## config.mk

```make
export PLATFORM = asap7
export DESIGN_NAME = uart_tx_mmio_flat
export DESIGN_NICKNAME = d
export VERILOG_FILES = /design/src/rtl/uart_tx_mmio_if.sv /design/src/rtl/uart_tx_mmio.sv /design/src/flat_wrapper.sv
export SDC_FILE = /design/constraint.sdc
export NUM_CORES = 1
export LEC_CHECK = 0
export BUFFER_PORTS_ARGS = -buffer_cell BUFx4_ASAP7_75t_R
export CELL_PAD_IN_SITES_DETAIL_PLACEMENT = 0
export CELL_PAD_IN_SITES_GLOBAL_PLACEMENT = 1
export CORE_UTILIZATION = 52
export CORNER = TC
export CTS_BUF_LIST = BUFx4_ASAP7_75t_R
export DETAILED_ROUTE_END_ITERATION = 6
export GPL_TIMING_DRIVEN = 0
export PLACE_DENSITY_LB_ADDON = 0.15
export SLEW_MARGIN = 20
export SYNTH_ARGS = -nofsm -noshare
export SYNTH_HDL_FRONTEND = slang
export SYNTH_SLANG_ARGS = --single-unit
```

## constraint.sdc

```tcl
# times in ps, capacitances in fF
create_clock -name clk -period 1029 [get_ports clk]
set_clock_uncertainty 5 [all_clocks]
set_input_delay 51.45 -clock clk [delete_from_list [all_inputs] [get_ports clk]]
set_output_delay 51.45 -clock clk [all_outputs]
set_load 2 [all_outputs]
```

## src/rtl/uart_tx_mmio_if.sv

```systemverilog
// CPU data-memory bus as seen by the UART transmitter peripheral.
// The CPU drives the strobes, address and store data; the peripheral answers with load data and hit.
interface uart_tx_mmio_if;
   logic        bus_we;
   logic        bus_re;
   logic [31:0] bus_addr;
   logic [31:0] bus_wdata;
   logic [31:0] bus_rdata;
   logic        bus_hit;

   modport master (
      output bus_we, bus_re, bus_addr, bus_wdata,
      input  bus_rdata, bus_hit
   );

   modport slave (
      input  bus_we, bus_re, bus_addr, bus_wdata,
      output bus_rdata, bus_hit
   );
endinterface

```

## src/rtl/uart_tx_mmio.sv

```systemverilog
// Memory-mapped 8N1 UART transmitter: CPU stores fill a TX FIFO that a serializer drains LSB first.
// Registers: 0x0 TXDATA, 0x4 STATUS {ovf,busy,empty,full}, 0x8 LEVEL, 0xC reserved.
module uart_tx_mmio #(
   parameter logic [31:0] BASE_ADDR    = 32'h0000_F000,
   parameter int          CLKS_PER_BIT = 868,
   parameter int          FIFO_DEPTH   = 16,
   parameter int          FIFO_AW      = 4
) (
   input  logic          clk,
   input  logic          rst,
   uart_tx_mmio_if.slave bus,
   output logic          uart_tx
);

   localparam int                CW       = (CLKS_PER_BIT > 1) ? $clog2(CLKS_PER_BIT) : 1;
   localparam logic [CW-1:0]     BIT_LAST = CW'(CLKS_PER_BIT - 1);
   localparam logic [FIFO_AW:0]  FULL_CNT = (FIFO_AW + 1)'(FIFO_DEPTH);

   typedef enum logic [1:0] {S_IDLE, S_START, S_DATA, S_STOP} state_e;

   state_e             state_q, state_d;
   logic [CW-1:0]      bitcnt_q, bitcnt_d;
   logic [2:0]         bitidx_q, bitidx_d;
   logic [7:0]         shreg_q, shreg_d;
   logic               tx_q, tx_d;
   logic [FIFO_AW-1:0] wr_ptr_q, wr_ptr_d, rd_ptr_q, rd_ptr_d;
   logic [FIFO_AW:0]   count_q, count_d;
   logic               ovf_q, ovf_d;
   logic [7:0]         fifo_mem [FIFO_DEPTH];

   logic        in_win, push_req, push, pop, ovf_set, ovf_clr;
   logic        full, empty, busy, bit_end;
   logic [1:0]  offset;
   logic [31:0] rdata;
   logic        unused_bits;

   // The window is 16 bytes aligned on BASE_ADDR, so only the upper address bits decide a hit.
   assign in_win      = (bus.bus_addr[31:4] == BASE_ADDR[31:4]);
   assign offset      = bus.bus_addr[3:2];
   assign bus.bus_hit = in_win & (bus.bus_we | bus.bus_re);
   assign unused_bits = ^{bus.bus_addr[1:0], bus.bus_wdata[31:8]};

   assign full     = (count_q == FULL_CNT);
   assign empty    = (count_q == '0);
   assign busy     = (state_q != S_IDLE);
   assign bit_end  = (bitcnt_q == BIT_LAST);
   assign push_req = bus.bus_we & in_win & (offset == 2'd0);
   assign push     = push_req & ~full;
   assign ovf_set  = push_req & full;
   assign ovf_clr  = bus.bus_we & in_win & (offset == 2'd1) & bus.bus_wdata[3];

   // NOTE: every variable driven here gets a default first, so no path can leave it unassigned and infer a latch.
   always_comb begin
      rdata = '0;
      if (bus.bus_re && in_win) begin
         case (offset)
            2'd1:    rdata = {28'b0, ovf_q, busy, empty, full};
            2'd2:    rdata = 32'(count_q);
            default: rdata = '0;
         endcase
      end
   end
   assign bus.bus_rdata = rdata;

   // Serializer next state; pop is raised only when a byte is taken into shreg.
   always_comb begin
      state_d  = state_q;
      bitcnt_d = bitcnt_q;
      bitidx_d = bitidx_q;
      shreg_d  = shreg_q;
      tx_d     = tx_q;
      pop      = 1'b0;
      case (state_q)
         S_IDLE: begin
            tx_d = 1'b1;
            if (!empty) begin
               pop      = 1'b1;
               shreg_d  = fifo_mem[rd_ptr_q];
               state_d  = S_START;
               tx_d     = 1'b0;
               bitcnt_d = '0;
            end
         end
         S_START: begin
            if (bit_end) begin
               state_d  = S_DATA;
               bitcnt_d = '0;
               bitidx_d = '0;
               tx_d     = shreg_q[0];
            end else begin
               bitcnt_d = bitcnt_q + CW'(1);
            end
         end
         S_DATA: begin
            if (bit_end) begin
               bitcnt_d = '0;
               shreg_d  = {1'b0, shreg_q[7:1]};
               if (bitidx_q == 3'd7) begin
                  state_d = S_STOP;
                  tx_d    = 1'b1;
               end else begin
                  bitidx_d = bitidx_q + 3'd1;
                  tx_d     = shreg_q[1];
               end
            end else begin
               bitcnt_d = bitcnt_q + CW'(1);
            end
         end
         S_STOP: begin
            if (bit_end) begin
               bitcnt_d = '0;
               if (!empty) begin
                  pop     = 1'b1;
                  shreg_d = fifo_mem[rd_ptr_q];
                  state_d = S_START;
                  tx_d    = 1'b0;
               end else begin
                  state_d = S_IDLE;
                  tx_d    = 1'b1;
               end
            end else begin
               bitcnt_d = bitcnt_q + CW'(1);
            end
         end
         default: state_d = S_IDLE;
      endcase
   end

   // FIFO bookkeeping; a push while full is dropped even when a pop happens on the same edge.
   always_comb begin
      wr_ptr_d = wr_ptr_q;
      rd_ptr_d = rd_ptr_q;
      count_d  = count_q;
      ovf_d    = ovf_q;
      if (push) wr_ptr_d = wr_ptr_q + FIFO_AW'(1);
      if (pop)  rd_ptr_d = rd_ptr_q + FIFO_AW'(1);
      case ({push, pop})
         2'b10:   count_d = count_q + (FIFO_AW + 1)'(1);
         2'b01:   count_d = count_q - (FIFO_AW + 1)'(1);
         default: count_d = count_q;
      endcase
      if (ovf_set)      ovf_d = 1'b1;
      else if (ovf_clr) ovf_d = 1'b0;
   end

   // NOTE: sequential state uses non-blocking assignments so every register samples pre-edge values.
   always_ff @(posedge clk) begin
      if (!rst) begin
         state_q  <= S_IDLE;
         bitcnt_q <= '0;
         bitidx_q <= '0;
         shreg_q  <= '0;
         tx_q     <= 1'b1;
         wr_ptr_q <= '0;
         rd_ptr_q <= '0;
         count_q  <= '0;
         ovf_q    <= 1'b0;
      end else begin
         state_q  <= state_d;
         bitcnt_q <= bitcnt_d;
         bitidx_q <= bitidx_d;
         shreg_q  <= shreg_d;
         tx_q     <= tx_d;
         wr_ptr_q <= wr_ptr_d;
         rd_ptr_q <= rd_ptr_d;
         count_q  <= count_d;
         ovf_q    <= ovf_d;
      end
   end

   // NOTE: the storage array is not reset; clearing the pointers and count is what empties the FIFO.
   always_ff @(posedge clk) begin
      if (rst && push) fifo_mem[wr_ptr_q] <= bus.bus_wdata[7:0];
   end

   assign uart_tx = tx_q;

endmodule

```

## src/flat_wrapper.sv

```systemverilog
// flat-port wrapper written by rule: the top's interface ports become plain ports
module uart_tx_mmio_flat 
#(
   parameter logic [31:0] BASE_ADDR    = 32'h0000_F000,
   parameter int          CLKS_PER_BIT = 868,
   parameter int          FIFO_DEPTH   = 16,
   parameter int          FIFO_AW      = 4
)
  (clk, rst, uart_tx, bus_bus_we, bus_bus_re, bus_bus_addr, bus_bus_wdata, bus_bus_rdata, bus_bus_hit);
  uart_tx_mmio_if bus_i ();
  input  logic clk;
  input  logic rst;
  output logic uart_tx;
  input wire logic [$bits(bus_i.bus_we)-1:0] bus_bus_we;
  input wire logic [$bits(bus_i.bus_re)-1:0] bus_bus_re;
  input wire logic [$bits(bus_i.bus_addr)-1:0] bus_bus_addr;
  input wire logic [$bits(bus_i.bus_wdata)-1:0] bus_bus_wdata;
  output wire logic [$bits(bus_i.bus_rdata)-1:0] bus_bus_rdata;
  output wire logic [$bits(bus_i.bus_hit)-1:0] bus_bus_hit;
  assign bus_i.bus_we = bus_bus_we;
  assign bus_i.bus_re = bus_bus_re;
  assign bus_i.bus_addr = bus_bus_addr;
  assign bus_i.bus_wdata = bus_bus_wdata;
  assign bus_bus_rdata = bus_i.bus_rdata;
  assign bus_bus_hit = bus_i.bus_hit;
  uart_tx_mmio #(.BASE_ADDR(BASE_ADDR), .CLKS_PER_BIT(CLKS_PER_BIT), .FIFO_DEPTH(FIFO_DEPTH), .FIFO_AW(FIFO_AW)) u_core (.clk(clk), .rst(rst), .bus(bus_i), .uart_tx(uart_tx));
endmodule
```

==> impl_summary.log, run 1 <==
[metrics] category of the most critical setup path: reg2reg
[metrics] Chip Height: roughly 18 um
[metrics] ys async rst share: 0%
[metrics] slew of the pin with the lowest slew margin: 72.8 ps
[metrics] number of standard cells after synthesis: ~1000
[metrics] share of the synthesized area in the top cell type: 39.6%
[metrics] std cell rows: between 50 and 60
[metrics] full die area: 307 sq um
[metrics] first-pass detailed-route iteration total: 6
[metrics] crit path capture type: flop
[metrics] post-route minimum period: approximately 440 ps
[metrics] count of max-cap constraint violations: 0
[metrics] Synth area leaders: DFFHQNx1_ASAP7_75t_R (40%), NAND2x1_ASAP7_75t_R (9.6%), OA211x2_ASAP7_75t_R (7.3%)
[metrics] Routed wire per std cell: ~2.2 um
[metrics] Post-Synthesis Mean Instance Area: between 0.1 and 0.15 sq um
[metrics] TritonCTS clock tree: built
[metrics] Max Clock Freq: 2.26 GHz
[metrics] slew margin rel.: between 70 and 80%
[metrics] arrival time at the worst endpoint: 505 ps
[metrics] later-pin clock latency in the skew report: ~83 ps
[metrics] area growth from synthesis to layout: 12.5%
[metrics] share of post-route cells with drive strength above 1: a little over a third
[metrics] dominant synthesized flop cell: DFFHQNx1_ASAP7_75t_R
[metrics] GRT Residual Overflow: 0
[metrics] type of the tightest min-delay check: in2reg
[metrics] Filler cells: 1360
[metrics] most instantiated library cell after synthesis: DFFHQNx1_ASAP7_75t_R
[metrics] synthesized cell area: 125 sq um
[metrics] largest area contributor in the synthesized netlist: DFFHQNx1_ASAP7_75t_R
[metrics] via count normalized by instance count: 7.27
[metrics] total CTS buffers: 17
[metrics] leakage power figure: 0.141 uW
[metrics] count of unique library cells instantiated by Yosys: 34
[metrics] initial standard-cell utilization of the core: between 50% and 60%
[metrics] series of cell instances along the critical path: AND4x1 > AND2x2 > OR3x1 > OR4x1 > BUFx3 > AND2x2 > FAx1 > INVx1 > FAx1 > INVx1 > OR3x1 > NAND2x1 > AO21x1
[metrics] largest delay contributor family on the critical path: simple AND/OR/NAND/NOR gates
[metrics] register clock-pin slew on the reported worst setup and hold paths: 38 ps
[metrics] final count of hold timing violations: 0
[metrics] Synth top cells by count: DFFHQNx1_ASAP7_75t_R (170), NAND2x1_ASAP7_75t_R (137), INVx1_ASAP7_75t_R (110)
[metrics] proportion of synthesized chip area in sequential cells: between 30% and 40%
[metrics] number of inserted diodes: 0
[metrics] count of H-tree levels built during CTS: 4
[metrics] slowest stage cell on the critical path: DFFHQNx1_ASAP7_75t_R
[metrics] IO Pins: about 100
[metrics] Largest stage delay, worst path: between 70 and 80 ps
[metrics] RSZ-0062 raised after global routing: false
[metrics] Final Hold Slack: just under 9 ps
[metrics] # clock sinks: 170
[metrics] via count of the routed design: roughly 9000
[metrics] synthesized flop and latch total: 170
[metrics] Yosys warning total: 1
[metrics] run status: finished, final reports clean
[metrics] final routed wirelength across all metal layers: 2.69 mm
[metrics] floorplan die width: roughly 18 um
[metrics] PortBufs: 48
[metrics] pin count of the biggest net entering global routing: 21
[metrics] post-cts sizing count: 0
[metrics] Max FO, Critical Path: 8
[metrics] sort of element at the start of the critical path: flop
[metrics] IR drop worst, VDD: between 1500 and 2000 uV
[metrics] overall routing resource usage: 10.7%
[metrics] final weighted congestion in routability-driven placement: approximately 0.57
[metrics] dpl hpwl: around 2 mm
[metrics] final-report max-slew violation count: 0
[metrics] aggregate negative setup slack: 0 ps
[metrics] number of global-route vias before repair: around 7800
[metrics] fin nets: ~1200
[metrics] number of violations reported at the end of detailed-routing iteration 0: 141
[metrics] count of nets left with antenna violations after detail routing: 0
[metrics] Clock Tree Root: BUFx4_ASAP7_75t_R
[metrics] PwrDens: between 3000 and 4000 nW/um^2
[metrics] buffers and inverters on the worst path: 3
[metrics] DRC: 0
[metrics] maximum clock path buffer count: 2
[metrics] CORE AREA: 238 sq um
[metrics] post-route fraction of the period consumed by the critical path: between 40% and 50%
[metrics] Final Setup Violations: 0
[metrics] first-pass GRT wire length: about 4 mm
[metrics] WP data required: between 1000 and 1500 ps
==> final cells by class <==
cell class | instances | area (sq um) | share of cell area, %
clock buffers | 17 | 1.74 | 1.23
inverters | 110 | 4.81 | 3.41
multi-input cells | 626 | 61.8 | 43.8
repair buffers | 56 | 5.48 | 3.89
plain buffers | 99 | 9.08 | 6.45
tie cells | 27 | 1.18 | 0.838
clock inverters | 15 | 3.97 | 2.81
flip-flops and latches | 170 | 49.6 | 35.2
well taps | 114 | 3.32 | 2.36
==> cell families (layout without fill, tap and decap cells) <==
logic type | count (synthesis) | after routing | synth area share [%]
DFF | 170 | 170 | 39.6
adders and majority gates | 2 | 2 | 0.326
xor gates and xnor gates | 10 | 10 | 1.28
buffers and inverters | 209 | 297 | 11.1
and+or+nand+nor | 348 | 348 | 25.4
AOI/OAI and AO/OA | 266 | 266 | 22.3
other | 1 | 27 | 0.0349
==> layer usage <==
metal / track usage [%] / wire length [um]
M2: 28.3 / 1180
M3: 19.4 / 1200
M4: 2.82 / 269
M5: 1.89 / 39
M6: 0 / 0
M7: 0 / 0
==> placed cells by master (no fill, tap or decap), drive strengths merged <==
cell	count
AND2	26
AND3	21
AND4	23
AND5	4
AO21	92
AO32	1
AOI21	1
BUF	172
CKINVDC	9
DFFHQN	170
FA	2
INV	116
NAND2	137
NOR2	82
NOR3	2
OA21	68
OA211	78
OA33	14
OAI21	7
OAI22	5
OR2	6
OR3	22
OR4	16
OR5	9
TIELO	27
XNOR2	7
XOR2	3
==> power by group <==
| part | leakage [uW] | switching (uW) | internal [uW] |
|---|---|---|---|
| clock | 0.00510 | 93.3 | 44.3 |
| combinational | 0.0995 | 104 | 94.2 |
| sequential | 0.0365 | 8.23 | 211 |
==> worst register-to-register path, stage by stage, from the launching register on <==
cell,delay [ps]
DFFHQNx1_ASAP7_75t_R,72
AND4x1_ASAP7_75t_R,33
AND2x2_ASAP7_75t_R,28
OR3x1_ASAP7_75t_R,41
OR4x1_ASAP7_75t_R,38
BUFx3_ASAP7_75t_R,26
AND2x2_ASAP7_75t_R,29
FAx1_ASAP7_75t_R,26
INVx1_ASAP7_75t_R,21
FAx1_ASAP7_75t_R,30
INVx1_ASAP7_75t_R,13
OR3x1_ASAP7_75t_R,32
NAND2x1_ASAP7_75t_R,16
AO21x1_ASAP7_75t_R,19
==> state kept, by name, indices dropped and copies added, names as in the netlist, named ones only <==
signal / count
u_core.fifo_mem: 128
u_core.bitcnt_q: 10
u_core.shreg_q: 8
u_core.count_q: 5
u_core.rd_ptr_q: 4
u_core.wr_ptr_q: 4
u_core.bitidx_q: 3
u_core.state_q: 2
u_core.ovf_q: 1
u_core.uart_tx: 1
==> worst paths after layout <==
path	slack, ps	depth (start not counted)	start	to
setup reg to reg	587	13	u_core.count_q[0]	u_core.count_q[3]
hold / removal	9	3	bus_bus_wdata[6]	u_core.fifo_mem[10][6]
setup / recovery	587	13	u_core.count_q[0]	u_core.count_q[3]
hold reg to reg	59	2	u_core.fifo_mem[11][1]	u_core.fifo_mem[11][1]
==> metrics by stage <==
stage                     setup WS, ps  power, uW  std cells  instance area [sq um]  util [%]
after CTS                          584        556       1234                    141      59.3
final                              587        556       1234                    141      59.3
after global placement             589        424       1194                    135      56.6
after floorplan                    610        391       1032                    126         -
after detailed placement           585        425       1194                    135      56.6
after global routing               572        570       1234                    141      59.3
==> timing repair <==
action                     4_1_cts  5_1_grt
hold buffers                     8        0
setup endpoints to repair        0        0
hold endpoints to repair        41        0
setup buffers                    0        0
(Power assumes the default switching activity.)
==> run 2: changes to the inputs <==
Settings changed: CORE_UTILIZATION 52 to 48.
Clock period 1029 ps to 410 ps, I/O delays scaled along.
==> run 2 against run 1 <==
  * Worst setup slack got worse by 580 ps
  * Register-to-register slack lost 580 ps
  * Wire length grew 2.7%
  * Largest power group unchanged
  * Critical endpoint unchanged
==> impl_summary.log, run 2 (synthesis gave the netlist of run 1 again) <==
[metrics] count of max-cap constraint violations: 0
[metrics] number of inserted diodes: 0
[metrics] first-pass GRT wire length: around 4.2 mm
[metrics] via count normalized by instance count: around 7.1
[metrics] Reg with most FFs: u_core.fifo_mem
[metrics] first-pass detailed-route iteration total: 4
[metrics] sort of element at the start of the critical path: flop
[metrics] GRT Residual Overflow: 0
[metrics] arrival time at the worst endpoint: ~460 ps
[metrics] slew margin rel.: 77.2%
[metrics] PwrDens: just under 10000 nW/um^2
[metrics] TritonCTS clock tree: built
[metrics] WP data required: between 400 and 500 ps
[metrics] # clock sinks: 170
[metrics] post-route fraction of the period consumed by the critical path: between 90% and 100%
[metrics] pin count of the biggest net entering global routing: 20
[metrics] largest registers: u_core.fifo_mem: 128 flops, u_core.bitcnt_q: 10 flops, u_core.shreg_q: 8 flops
[metrics] later-pin clock latency in the skew report: between 80 and 90 ps
[metrics] Largest register FFs: 128
[metrics] fin nets: about 1200
[metrics] std cell rows: 59
[metrics] top library cells by usage in the layout, fill and taps aside: DFFHQNx1_ASAP7_75t_R (170), NAND2x1_ASAP7_75t_R (137), INVx1_ASAP7_75t_R (110)
[metrics] leakage power figure: around 0.14 uW
[metrics] Max Clock Freq: between 2 and 3 GHz
[metrics] dpl hpwl: 1.98 mm
[metrics] IO Pins: about 100
[metrics] RSZ-0062 raised after global routing: true
[metrics] Final Setup Violations: 0
[metrics] Final Hold Slack: 2.76 ps
[metrics] final-report max-slew violation count: 0
[metrics] initial standard-cell utilization of the core: roughly 50%
[metrics] overall routing resource usage: between 10% and 20%
[metrics] Chip Height: 18.2 um
[metrics] register clock-pin slew on the reported worst setup and hold paths: 36 ps
[metrics] run status: finished, final reports clean
[metrics] Max FO, Critical Path: 3
[metrics] slew of the pin with the lowest slew margin: 73.0 ps
[metrics] DRC: 0
[metrics] final weighted congestion in routability-driven placement: just under 0.6
[metrics] count of H-tree levels built during CTS: 4
[metrics] via count of the routed design: between 8000 and 9000
[metrics] IR drop worst, VDD: ~3300 uV
[metrics] full die area: 330 sq um
[metrics] area growth from synthesis to layout: 14.2%
[metrics] maximum clock path buffer count: 2
[metrics] total CTS buffers: 17
[metrics] final routed wirelength across all metal layers: roughly 2.8 mm
[metrics] PortBufs: between 40 and 50
[metrics] share of post-route cells with drive strength above 1: 38.2%
[metrics] number of violations reported at the end of detailed-routing iteration 0: 222
[metrics] post-route minimum period: 400 ps
[metrics] final core area utilization: a little under three fifths
[metrics] number of global-route vias before repair: 7904
[metrics] CORE AREA: between 200 and 300 sq um
[metrics] count of nets left with antenna violations after detail routing: 0
[metrics] leading cell type in the layout, fill and taps excluded: DFFHQNx1_ASAP7_75t_R
[metrics] Routed wire per std cell: 2.19 um
[metrics] crit path capture type: flop
[metrics] floorplan die width: 18.2 um
[metrics] r2r setup slk: 10 ps
[metrics] category of the most critical setup path: reg2reg
[metrics] Clock Tree Root: BUFx4_ASAP7_75t_R
[metrics] type of the tightest min-delay check: in2reg
[metrics] final count of hold timing violations: 0
run 2: worst max-delay path, cell delays in order, from the launching register on:
cell                  delay, ps
DFFHQNx1_ASAP7_75t_R         60
AND4x2_ASAP7_75t_R           27
AND2x4_ASAP7_75t_R           20
OR3x1_ASAP7_75t_R            32
OR4x1_ASAP7_75t_R            41
BUFx6f_ASAP7_75t_R           20
AND2x4_ASAP7_75t_R           19
FAx1_ASAP7_75t_R             25
INVx1_ASAP7_75t_R            24
FAx1_ASAP7_75t_R             33
INVx1_ASAP7_75t_R            13
OR3x1_ASAP7_75t_R            34
NAND2x1_ASAP7_75t_R          13
AO21x1_ASAP7_75t_R           19
run 2: routing by layer:
| metal | up-vias | GRT usage (%) | routed length, um |
|---|---|---|---|
| M7 | - | 0 | 0 |
| M6 | 0 | 0 | 0 |
| M5 | 0 | 1.92 | 50 |
| M4 | 55 | 2.56 | 287 |
| M3 | 476 | 18.5 | 1210 |
| M2 | 4822 | 27.7 | 1220 |
| M1 | 3595 | - | - |
run 2: worst paths after layout:
kind / startpoint / end / cells past startpoint
min reg2reg: u_core.fifo_mem[3][4] / u_core.fifo_mem[3][4] / 2
max: u_core.count_q[0] / u_core.count_q[3] / 13
min: bus_bus_wdata[1] / u_core.fifo_mem[8][1] / 4
max reg2reg: u_core.count_q[0] / u_core.count_q[3] / 13
run 2: area by class of cell:
| type | instances | area (sq um) |
|---|---|---|
| Tap cell | 118 | 3.44 |
| Fill cell | 1419 | 113 |
| Clock buffer | 17 | 1.74 |
| Buffer | 99 | 9.20 |
| Multi-Input combinational cell | 626 | 62.0 |
| Clock inverter | 15 | 3.72 |
| Inverter | 110 | 4.81 |
| Sequential cell | 170 | 49.6 |
| Timing Repair Buffer | 81 | 7.46 |
| Tie cell | 27 | 1.18 |
run 2: report_power, final:
group | internal, uW | total, uW | switching (uW) | leakage, uW
Clock | 107 | 332 | 225 | 0.00473
Sequential | 531 | 547 | 16.5 | 0.0365
Combinational | 254 | 524 | 270 | 0.103
Total | 892 | 1400 | 512 | 0.144
run 2: timing repair:
item / CTS / global route
gates resized for setup: 1 / 4
hold endpoints to repair: 49 / 5
endpoints found under the setup margin: 9 / 2
pin swaps: 2 / 8
setup buffers: 6 / 5
hold buffers: 20 / 2
run 2: per-stage QoR:
step / instances / TNS (ps) / setup WS [ps] / total power [uW] / cell area [sq um]
finish: 1263 / 0 / 10.5 / 1400 / 143
global route: 1263 / -6.13 / -6.13 / 1450 / 143
CTS: 1256 / 0 / 0.352 / 1400 / 142
detailed placement: 1198 / -83.2 / -32.5 / 1070 / 135
global placement: 1198 / -84.2 / -31.8 / 1070 / 135
floorplan: 1032 / -5.83 / -5.83 / 983 / 126
==> run 3: changes to the inputs <==
Settings changed: CORE_MARGIN set to 3.
==> run 3 against run 2 <==
  * Critical path depth fell by 2
  * Sequential power barely moved
  * Sequential share of layout area barely moved
  * Core utilization rose by 0.89 points
  * Clock power barely moved
  * Highest routed layer unchanged
==> impl_summary.log, run 3 (synthesis gave the netlist of run 1 again) <==
[metrics] run status: finished, final reports clean
[metrics] floorplan die width: between 20 and 25 um
[metrics] most prevalent standard cell on the critical path: BUFx3_ASAP7_75t_R
[metrics] maximum clock path buffer count: 2
[metrics] type of the tightest min-delay check: in2reg
[metrics] std cell rows: between 50 and 60
[metrics] top library cells by usage in the layout, fill and taps aside: DFFHQNx1_ASAP7_75t_R (170), NAND2x1_ASAP7_75t_R (137), INVx1_ASAP7_75t_R (110)
[metrics] Clock Tree Root: BUFx4_ASAP7_75t_R
[metrics] worst slack at placement: -32.4 ps
[metrics] share of post-route cells with drive strength above 1: 38.1%
[metrics] full die area: just under 500 sq um
[metrics] series of cell instances along the critical path: AND4x2 > AND2x4 > OR3x1 > OR4x1 > BUFx6f > BUFx3 > OR5x1 > BUFx3 > BUFx3 > NAND2x1 > OA21x2
[metrics] largest registers: u_core.fifo_mem: 128 flops, u_core.bitcnt_q: 10 flops, u_core.shreg_q: 8 flops
[metrics] total CTS buffers: 17
[metrics] Max FO, Critical Path: 10
[metrics] category of the most critical setup path: reg2reg
[metrics] fin nets: approximately 1200
[metrics] RSZ-0062 raised after global routing: true
[metrics] detailed-routed wire length on M4: roughly 310 um
[metrics] final-report max-slew violation count: 0
[metrics] GRT Residual Overflow: 0
[metrics] crit path capture type: flop
[metrics] Routed wire per std cell: 2.39 um
[metrics] slowest stage cell on the critical path: DFFHQNx1_ASAP7_75t_R
[metrics] slew of the pin with the lowest slew margin: 73.8 ps
[metrics] initial standard-cell utilization of the core: roughly half
[metrics] Largest register FFs: between 100 and 150
[metrics] post-route minimum period: ~400 ps
[metrics] via count of the routed design: between 9000 and 10000
[metrics] final core area utilization: roughly 57%
[metrics] arrival time at the worst endpoint: around 460 ps
[metrics] slew margin rel.: between 70% and 80%
[metrics] register clock-pin slew on the reported worst setup and hold paths: approximately 34 ps
[metrics] leakage power figure: between 0.1 and 0.15 uW
[metrics] pin count of the biggest net entering global routing: 20
[metrics] sort of element at the start of the critical path: flop
[metrics] PwrDens: 9830 nW/um^2
[metrics] min setup slack post-route: about 10 ps
[metrics] final routed wirelength across all metal layers: 3.02 mm
[metrics] number of inserted diodes: 0
[metrics] TritonCTS clock tree: built
[metrics] dpl hpwl: ~2.2 mm
[metrics] count of max-cap constraint violations: 0
[metrics] # clock sinks: between 150 and 200
[metrics] Final Setup Violations: 0
[metrics] CORE AREA: 252 sq um
[metrics] IO Pins: roughly 100
[metrics] count of H-tree levels built during CTS: 4
[metrics] PortBufs: 48
[metrics] later-pin clock latency in the skew report: 81 ps
[metrics] count of nets left with antenna violations after detail routing: 0
[metrics] via count normalized by instance count: roughly 7
[metrics] final weighted congestion in routability-driven placement: ~0.57
[metrics] post-route fraction of the period consumed by the critical path: between 90% and 100%
[metrics] overall routing resource usage: ~7.3%
[metrics] M2 Routed Length: roughly 1.3 mm
[metrics] Chip Height: approximately 22 um
[metrics] first-pass detailed-route iteration total: 4
[metrics] Max Clock Freq: about 2.5 GHz
[metrics] area growth from synthesis to layout: 14.1%
[metrics] leading cell type in the layout, fill and taps excluded: DFFHQNx1_ASAP7_75t_R
[metrics] first-pass GRT wire length: ~4.4 mm
[metrics] number of violations reported at the end of detailed-routing iteration 0: between 300 and 400
[metrics] IR drop worst, VDD: about 2900 uV
[metrics] Detail Route M3 WL: 1.31 mm
[metrics] number of global-route vias before repair: 7874
[metrics] Largest stage delay, worst path: about 62 ps
[metrics] Reg with most FFs: u_core.fifo_mem
[metrics] final count of hold timing violations: 0
[metrics] WP data required: roughly 470 ps
[metrics] DRC: 0
## run 3: layout make-up
type / instances / area (sq um)
fill: 1419 / 109
clock buffer: 17 / 1.74
tie: 27 / 1.18
clock inverter: 15 / 3.70
multi-input combinational: 626 / 62.0
timing repair buffer: 80 / 7.41
inverter: 110 / 4.81
tap: 116 / 3.38
sequential: 170 / 49.6
buffer: 99 / 9.16
## run 3: path summary, 6_finish.rpt
| check | cells after the start | from | end | slack [ps] |
|---|---|---|---|---|
| worst max-delay path | 11 | u_core.count_q[0] | u_core.fifo_mem[11][7] | 10 |
| worst min-delay path | 4 | bus_bus_wdata[5] | u_core.fifo_mem[6][5] | 3 |
| worst max register to register | 11 | u_core.count_q[0] | u_core.fifo_mem[11][7] | 10 |
| worst min register to register | 2 | u_core.fifo_mem[15][0] | u_core.fifo_mem[15][0] | 60 |
## run 3: repair_timing
action	in CTS	in global routing
endpoints found under the setup margin	11	2
hold buffers	20	0
resized for setup	1	4
hold endpoints to repair	50	0
pin swaps	3	8
setup buffers	7	5
## run 3: metrics by stage
stage          area, sq um  std cells  total power, uW  hold slack (ps)  setup TNS (ps)
2_1_floorplan          126       1032              983             23.7           -5.83
3_3_place_gp           135       1196             1070             55.3            -113
3_5_place_dp           135       1196             1070             55.5            -102
4_1_cts                142       1255             1400             2.56               0
5_1_grt                143       1260             1440            0.170           -3.77
6_report               143       1260             1400             3.46               0
## run 3: power breakdown
| part | switching, uW | internal (uW) |
|---|---|---|
| registers | 16.7 | 531 |
| logic | 270 | 255 |
| clock network | 225 | 107 |
| total | 511 | 893 |
## run 3: worst max-delay path, delay by kind of cell, from the launching register on
kind	cells	cell delay, ps
flops	1	62
compound gates	1	23
simple gates	6	188
buf+inv	4	105
## run 3: routing by layer
metal | part of all wire (%) | track usage [%] | vias up
M2 | 43 | 18.4 | 4942
M7 | 0 | 0 | -
M4 | 10 | 2.30 | 60
M5 | 3.1 | 1.87 | 0
M1 | - | - | 3593
M6 | 0 | 0 | 0
M3 | 44 | 13.0 | 466
